[src/rtl/dds_pkg.sv]
`default_nettype none
// ============================================================================
// Module      : dds_pkg
// Description : Shared widths, sweep-mode encodings and sweep FSM states for
//               the DDS sweep NCO.
// Revision    : 1.0 - initial release
// ============================================================================
package dds_pkg;

    localparam int ACC_W_DEFAULT   = 32;
    localparam int FTW_W_DEFAULT   = 32;
    localparam int DWELL_W_DEFAULT = 16;

    localparam logic [1:0] MODE_FIXED  = 2'b00;
    localparam logic [1:0] MODE_SINGLE = 2'b01;
    localparam logic [1:0] MODE_REPEAT = 2'b10;
    localparam logic [1:0] MODE_UPDOWN = 2'b11;

    typedef enum logic [1:0] {
        IDLE = 2'd0,
        UP   = 2'd1,
        DOWN = 2'd2
    } sweep_state_t;

endpackage
`default_nettype wire

[src/rtl/dds_sweep_ctrl.sv]
`default_nettype none
// ============================================================================
// Module      : dds_sweep_ctrl
// Description : Sweep FSM stepping the tuning word between start and stop
//               with a programmable dwell per step.
// Revision    : 1.0 - initial release
// ============================================================================
module dds_sweep_ctrl
    import dds_pkg::*;
#(
    parameter int FTW_W   = FTW_W_DEFAULT,
    parameter int DWELL_W = DWELL_W_DEFAULT
) (
    input  logic               CLK,
    input  logic               RESET,
    input  logic               i_en,
    input  logic               i_load,
    input  logic               i_start,
    input  logic [1:0]         i_sweep_mode,
    input  logic [FTW_W-1:0]   i_ftw_start,
    input  logic [FTW_W-1:0]   i_ftw_stop,
    input  logic [FTW_W-1:0]   i_ftw_step,
    input  logic [DWELL_W-1:0] i_dwell,
    output logic [FTW_W-1:0]   o_ftw_cur,
    output logic               o_busy,
    output logic               o_sweep_done
);

    sweep_state_t        r_state, w_state_nxt;
    logic [DWELL_W-1:0]  r_cnt, w_cnt_nxt;
    logic [FTW_W-1:0]    r_ftw, w_ftw_nxt;
    logic                r_done, w_done_nxt;
    logic [FTW_W:0]      w_up_sum;
    logic signed [FTW_W:0] w_dn_diff;

    // One extra bit so neither direction can wrap past the sweep bounds.
    assign w_up_sum  = {1'b0, r_ftw} + {1'b0, i_ftw_step};
    assign w_dn_diff = $signed({1'b0, r_ftw}) - $signed({1'b0, i_ftw_step});

    always_ff @(posedge CLK or posedge RESET) begin
        if (RESET) begin
            r_state <= IDLE;
            r_cnt   <= '0;
            r_ftw   <= '0;
            r_done  <= 1'b0;
        end else begin
            r_state <= w_state_nxt;
            r_cnt   <= w_cnt_nxt;
            r_ftw   <= w_ftw_nxt;
            r_done  <= w_done_nxt;
        end
    end

    always_comb begin
        w_state_nxt = r_state;
        w_cnt_nxt   = r_cnt;
        w_ftw_nxt   = r_ftw;
        w_done_nxt  = 1'b0;
        if (i_load) begin
            w_state_nxt = IDLE;
            w_cnt_nxt   = '0;
            w_ftw_nxt   = i_ftw_start;
        end else if (i_en) begin
            if (i_start) begin
                w_ftw_nxt   = i_ftw_start;
                w_cnt_nxt   = '0;
                w_state_nxt = IDLE;
                if (i_sweep_mode != MODE_FIXED) begin
                    if (i_ftw_start > i_ftw_stop) begin
                        w_done_nxt = 1'b1;
                    end else begin
                        w_state_nxt = UP;
                    end
                end
            end else if (r_state != IDLE) begin
                if (r_cnt == i_dwell) begin
                    w_cnt_nxt = '0;
                    if (r_state == UP) begin
                        // Repeat mode dwells one step at stop before restarting.
                        if (i_sweep_mode == MODE_REPEAT && r_ftw == i_ftw_stop) begin
                            w_ftw_nxt = i_ftw_start;
                        end else if (w_up_sum >= {1'b0, i_ftw_stop}) begin
                            w_ftw_nxt = i_ftw_stop;
                            case (i_sweep_mode)
                                MODE_SINGLE: begin
                                    w_state_nxt = IDLE;
                                    w_done_nxt  = 1'b1;
                                end
                                MODE_UPDOWN: w_state_nxt = DOWN;
                                default:     w_state_nxt = UP;
                            endcase
                        end else begin
                            w_ftw_nxt = w_up_sum[FTW_W-1:0];
                        end
                    end else begin
                        if (w_dn_diff <= $signed({1'b0, i_ftw_start})) begin
                            w_ftw_nxt   = i_ftw_start;
                            w_state_nxt = UP;
                        end else begin
                            w_ftw_nxt = w_dn_diff[FTW_W-1:0];
                        end
                    end
                end else begin
                    w_cnt_nxt = r_cnt + DWELL_W'(1);
                end
            end
        end
    end

    assign o_ftw_cur    = r_ftw;
    assign o_busy       = (r_state != IDLE);
    assign o_sweep_done = r_done;

endmodule
`default_nettype wire

[src/rtl/dds_sweep_nco.sv]
`default_nettype none
// ============================================================================
// Module      : dds_sweep_nco
// Description : Phase-accumulator NCO with offset output and optional linear
//               frequency sweep.
// Revision    : 1.0 - initial release
// ============================================================================
module dds_sweep_nco
    import dds_pkg::*;
#(
    parameter int ACC_W   = ACC_W_DEFAULT,
    parameter int FTW_W   = FTW_W_DEFAULT,
    parameter int DWELL_W = DWELL_W_DEFAULT
) (
    input  logic               CLK,
    input  logic               RESET,
    input  logic               en,
    input  logic               load,
    input  logic               start,
    input  logic [1:0]         sweep_mode,
    input  logic [FTW_W-1:0]   ftw_start,
    input  logic [FTW_W-1:0]   ftw_stop,
    input  logic [FTW_W-1:0]   ftw_step,
    input  logic [DWELL_W-1:0] dwell,
    input  logic [ACC_W-1:0]   phase_ofs,
    output logic [ACC_W-1:0]   DDS,
    output logic               wrap,
    output logic [FTW_W-1:0]   ftw_out,
    output logic               busy,
    output logic               sweep_done
);

    logic [ACC_W-1:0] r_acc;
    logic [ACC_W-1:0] r_dds;
    logic             r_wrap;
    logic [FTW_W-1:0] w_ftw_cur;
    logic [ACC_W:0]   w_sum;

    dds_sweep_ctrl #(
        .FTW_W   (FTW_W),
        .DWELL_W (DWELL_W)
    ) u_ctrl (
        .CLK          (CLK),
        .RESET        (RESET),
        .i_en         (en),
        .i_load       (load),
        .i_start      (start),
        .i_sweep_mode (sweep_mode),
        .i_ftw_start  (ftw_start),
        .i_ftw_stop   (ftw_stop),
        .i_ftw_step   (ftw_step),
        .i_dwell      (dwell),
        .o_ftw_cur    (w_ftw_cur),
        .o_busy       (busy),
        .o_sweep_done (sweep_done)
    );

    assign w_sum = {1'b0, r_acc} + (ACC_W+1)'(w_ftw_cur);

    // phase_ofs only shapes the output; the accumulator never sees it.
    always_ff @(posedge CLK or posedge RESET) begin
        if (RESET) begin
            r_acc  <= '0;
            r_dds  <= '0;
            r_wrap <= 1'b0;
        end else if (load) begin
            r_acc  <= '0;
            r_dds  <= phase_ofs;
            r_wrap <= 1'b0;
        end else if (en) begin
            r_acc  <= w_sum[ACC_W-1:0];
            r_dds  <= w_sum[ACC_W-1:0] + phase_ofs;
            r_wrap <= w_sum[ACC_W];
        end else begin
            r_wrap <= 1'b0;
        end
    end

    assign DDS     = r_dds;
    assign wrap    = r_wrap;
    assign ftw_out = w_ftw_cur;

endmodule
`default_nettype wire
[config.mk]
export PLATFORM = ihp-sg13g2
export DESIGN_NAME = dds_sweep_nco
export DESIGN_NICKNAME = d
export VERILOG_FILES = /design/src/rtl/dds_pkg.sv /design/src/rtl/dds_sweep_ctrl.sv /design/src/rtl/dds_sweep_nco.sv
export SDC_FILE = /design/constraint.sdc
export NUM_CORES = 1
export LEC_CHECK = 0
export BUFFER_PORTS_ARGS = -buffer_cell sg13g2_buf_2
export CAP_MARGIN = 15
export CELL_PAD_IN_SITES_DETAIL_PLACEMENT = 0
export CELL_PAD_IN_SITES_GLOBAL_PLACEMENT = 1
export CORE_ASPECT_RATIO = 1.1
export CORE_MARGIN = 25
export CORE_UTILIZATION = 47
export CTS_BUF_LIST = sg13g2_buf_8
export DETAILED_ROUTE_END_ITERATION = 12
export PLACE_DENSITY_LB_ADDON = 0.1
export SLEW_MARGIN = 40
export SYNTH_ARGS = -nofsm -noshare
export SYNTH_HDL_FRONTEND = slang
export SYNTH_SLANG_ARGS = --single-unit
[constraint.sdc]
create_clock -name CLK -period 5.4 [get_ports CLK]
set_clock_uncertainty 0.15 [all_clocks]
set_input_delay 1.08 -clock CLK [delete_from_list [all_inputs] [get_ports CLK]]
set_output_delay 1.08 -clock CLK [all_outputs]
set_load 0.02 [all_outputs]
==> flow_summary.json <==
{
  "via_per_inst": 6.755,
  "setup_violations": 0,
  "timing.final.ws_setup_ps": 319.6,
  "cts_tree": "done",
  "fillers": 4188,
  "route.detailed.drc": 0,
  "root_buffer": "buf_8",
  "post-synth-top-count-cell": "nor2_1",
  "dieWidth_um": 296.9,
  "worst_pin_slew_ps": 543.0,
  "path_max_fanout": 8,
  "initial_core_util_pct": 47.67,
  "cts.clk_slew.worst_paths_ps": 30,
  "hold_viol_final": 0,
  "preCtsSetupSlack_ps": 10.69,
  "syn_nets": 2892,
  "report.final.slew_viol_count": 0,
  "antenna_found_initial": 0,
  "grt_pass1_vias": 18511,
  "ys_warn_count": 1,
  "drive_above_1_share_pct": 10.51,
  "status": "finished, violations left",
  "yosys.area.top_type_share_pct": 18.04,
  "grt_max_degree": 17,
  "ios": 218,
  "seq_area_um2": 5683,
  "ys_seq_area_share_pct": 18.04,
  "min_period_over_period_pct": 94.08,
  "fin_crit_ps": 5080,
  "vias": 19212,
  "routed_wl_um": 85940,
  "syn_inst": 2741,
  "syn_avg_cell_area_um2": 11.49,
  "post_cts_resized": 0,
  "grt-ovfl-total": 0,
  "port_buffers": 217,
  "crit_path_start_kind": "input port",
  "endpoint_kind": "register",
  "ys_types": 38,
  "fmax_mhz": 196.8,
  "antenna_left": 0,
  "synth_area_leaders": "dfrbpq_1 18%, xnor2_1 9.0%, nor2_1 7.2%, o21ai_1 7.1%, a21oi_1 6.5%",
  "grt_pass1_wl_um": 128900,
  "leakage_nw": 2189,
  "finalSetupTns_ps": 0,
  "dieHeight_um": 321.5,
  "final-instance-count-excl-fill": 2844,
  "clock_sink_count": 116,
  "numCtsBuffers": 49,
  "postPlaceCellArea_um2": 31690,
  "ys_ff_latch": 116,
  "synth_ff_type": "dfrbpq_1",
  "worstPathRequired_ps": 5440,
  "die_area_um2": 95450,
  "drv_fanout": 1,
  "synth_common_cells": "313 x nor2_1, 250 x buf_1, 247 x o21ai_1",
  "nets": 2985,
  "antenna_cells": 0,
  "cts_setup_buffers": 0,
  "dp_hpwl_um": 72410,
  "power_mw": 7.188,
  "multi_input_area_um2": 21990,
  "hold_path.class": "register to register",
  "final_util_pct": 49.80,
  "timing_worst_setup_path_type": "input port to register",
  "clock_latency_ps": 310,
  "htreeDepth": 5,
  "rows": 71,
  "grtUsageTotal_pct": 11.51,
  "gp_congestion": 0.5273,
  "synth_area_um2": 31510,
  "power.density_nw_per_um2": 218.4,
  "cts_hold_buf": 0,
  "clockBufferDepth": 3,
  "core_area_um2": 66090,
  "synth.largest_area_cell": "dfrbpq_1",
  "drt_iter0_drc": 1391,
  "dpl.cell_count": 2783,
  "arrival_ps": 5120,
  "peakVddDrop_v": 0.003967,
  "relSlewSlack_pct": 78.34,
  "whs_ps": 169.6,
  "final_area_um2": 32910,
  "synthToLayoutAreaGrowth_pct": 4.452,
  "nWellTaps": 0,
  "max_cap_viol_count": 0,
  "rsz0062_at_grt": "false",
  "violations": "fanout limit",
  "wl_per_cell_um": 30.22,
  "firstDrtPassIters": 5
}
## critical path: stages
cell and delay (ps):
buf_2 100, a21o_1 130, a221oi_1 300, o21ai_1 110, a21o_1 140, a221oi_1 320
a21oi_2 230, nand2b_1 170, a21oi_1 120, xnor2_1 170, nor2b_1 110, nor4_1 290
nand4_1 330, nand4_1 110, or4_1 110, a21o_1 130, a22oi_1 70, a221oi_1 250
buf_2 210, buf_2 200, mux2_1 200, a221oi_1 160, a21oi_1 90
## power breakdown
group          internal [mW]  total, mW  switching (mW)
sequential              1.51       1.71           0.202
clock                  0.669       1.01           0.336
combinational           1.74       4.47            2.73
## layout make-up
| class | instances | share of cell area (%) |
|---|---|---|
| multi-input cells | 2133 | 66.83 |
| flip-flops and latches | 116 | 17.27 |
| repair buffers | 387 | 9.754 |
| clock buffers | 49 | 3.512 |
| inverters | 147 | 2.437 |
| clock inverters | 12 | 0.1985 |
## flip-flops by register name, summed over array words and instances, names as in the netlist
register / count
u_ctrl.r_state: 2
DDS: 32
u_ctrl.o_ftw_cur: 32
u_ctrl.o_sweep_done: 1
r_acc: 32
u_ctrl.r_cnt: 16
wrap: 1
## logic make-up after synthesis
logic type | share of synthesized area [%]
and+or+nand+nor | 30.10
AOI/OAI and AO/OA | 22.47
muxes | 3.686
DFF | 18.04
xor gates and xnor gates | 13.55
buffers and inverters | 12.16
## worst paths after layout
kind	slack [ps]	start	to	cells after the start
setup / recovery	320	ftw_step[7]	u_ctrl.o_ftw_cur[13]	23
hold / removal	170	u_ctrl.r_state[0]	u_ctrl.r_state[0]	2
setup reg to reg	660	u_ctrl.o_ftw_cur[0]	u_ctrl.o_ftw_cur[13]	24
hold reg to reg	170	u_ctrl.r_state[0]	u_ctrl.r_state[0]	2
max in group asynchronous	3090	RESET	DDS[12]	6
min in group asynchronous	1030	RESET	DDS[28]	2
## per-layer routing
layer / track usage, % / wire, µm / up-vias
Metal1: - / - / 9598
Metal2: 27.90 / 42440 / 8966
Metal3: 18.58 / 38990 / 630
Metal4: 0.4816 / 4258 / 18
Metal5: 0.07501 / 251 / -
## placed cells by master (no fill, tap or decap), types with 2 or more instances in the layout
| cell type | count |
|---|---|
| buf_1 | 166 |
| o21ai_1 | 247 |
| a21o_1 | 51 |
| mux2_1 | 64 |
| a22oi_1 | 75 |
| xnor2_1 | 195 |
| nand2_1 | 198 |
| inv_1 | 158 |
| nor3_1 | 92 |
| a21oi_1 | 225 |
| nor2_1 | 313 |
| nor4_2 | 8 |
| nand3_1 | 120 |
| nand3b_1 | 9 |
| nor4_1 | 42 |
| xor2_1 | 99 |
| and2_1 | 45 |
| nor3_2 | 2 |
| nand2b_1 | 48 |
| nor2_2 | 4 |
| buf_2 | 221 |
| or4_1 | 10 |
| buf_8 | 49 |
| a21o_2 | 2 |
| nand4_1 | 40 |
| a221oi_1 | 80 |
| or2_1 | 49 |
| or3_1 | 23 |
| nor2b_1 | 51 |
| and4_1 | 7 |
| and3_1 | 22 |
| a21oi_2 | 10 |
| dfrbpq_1 | 116 |
Note: power is estimated with default switching activity, not from simulation.
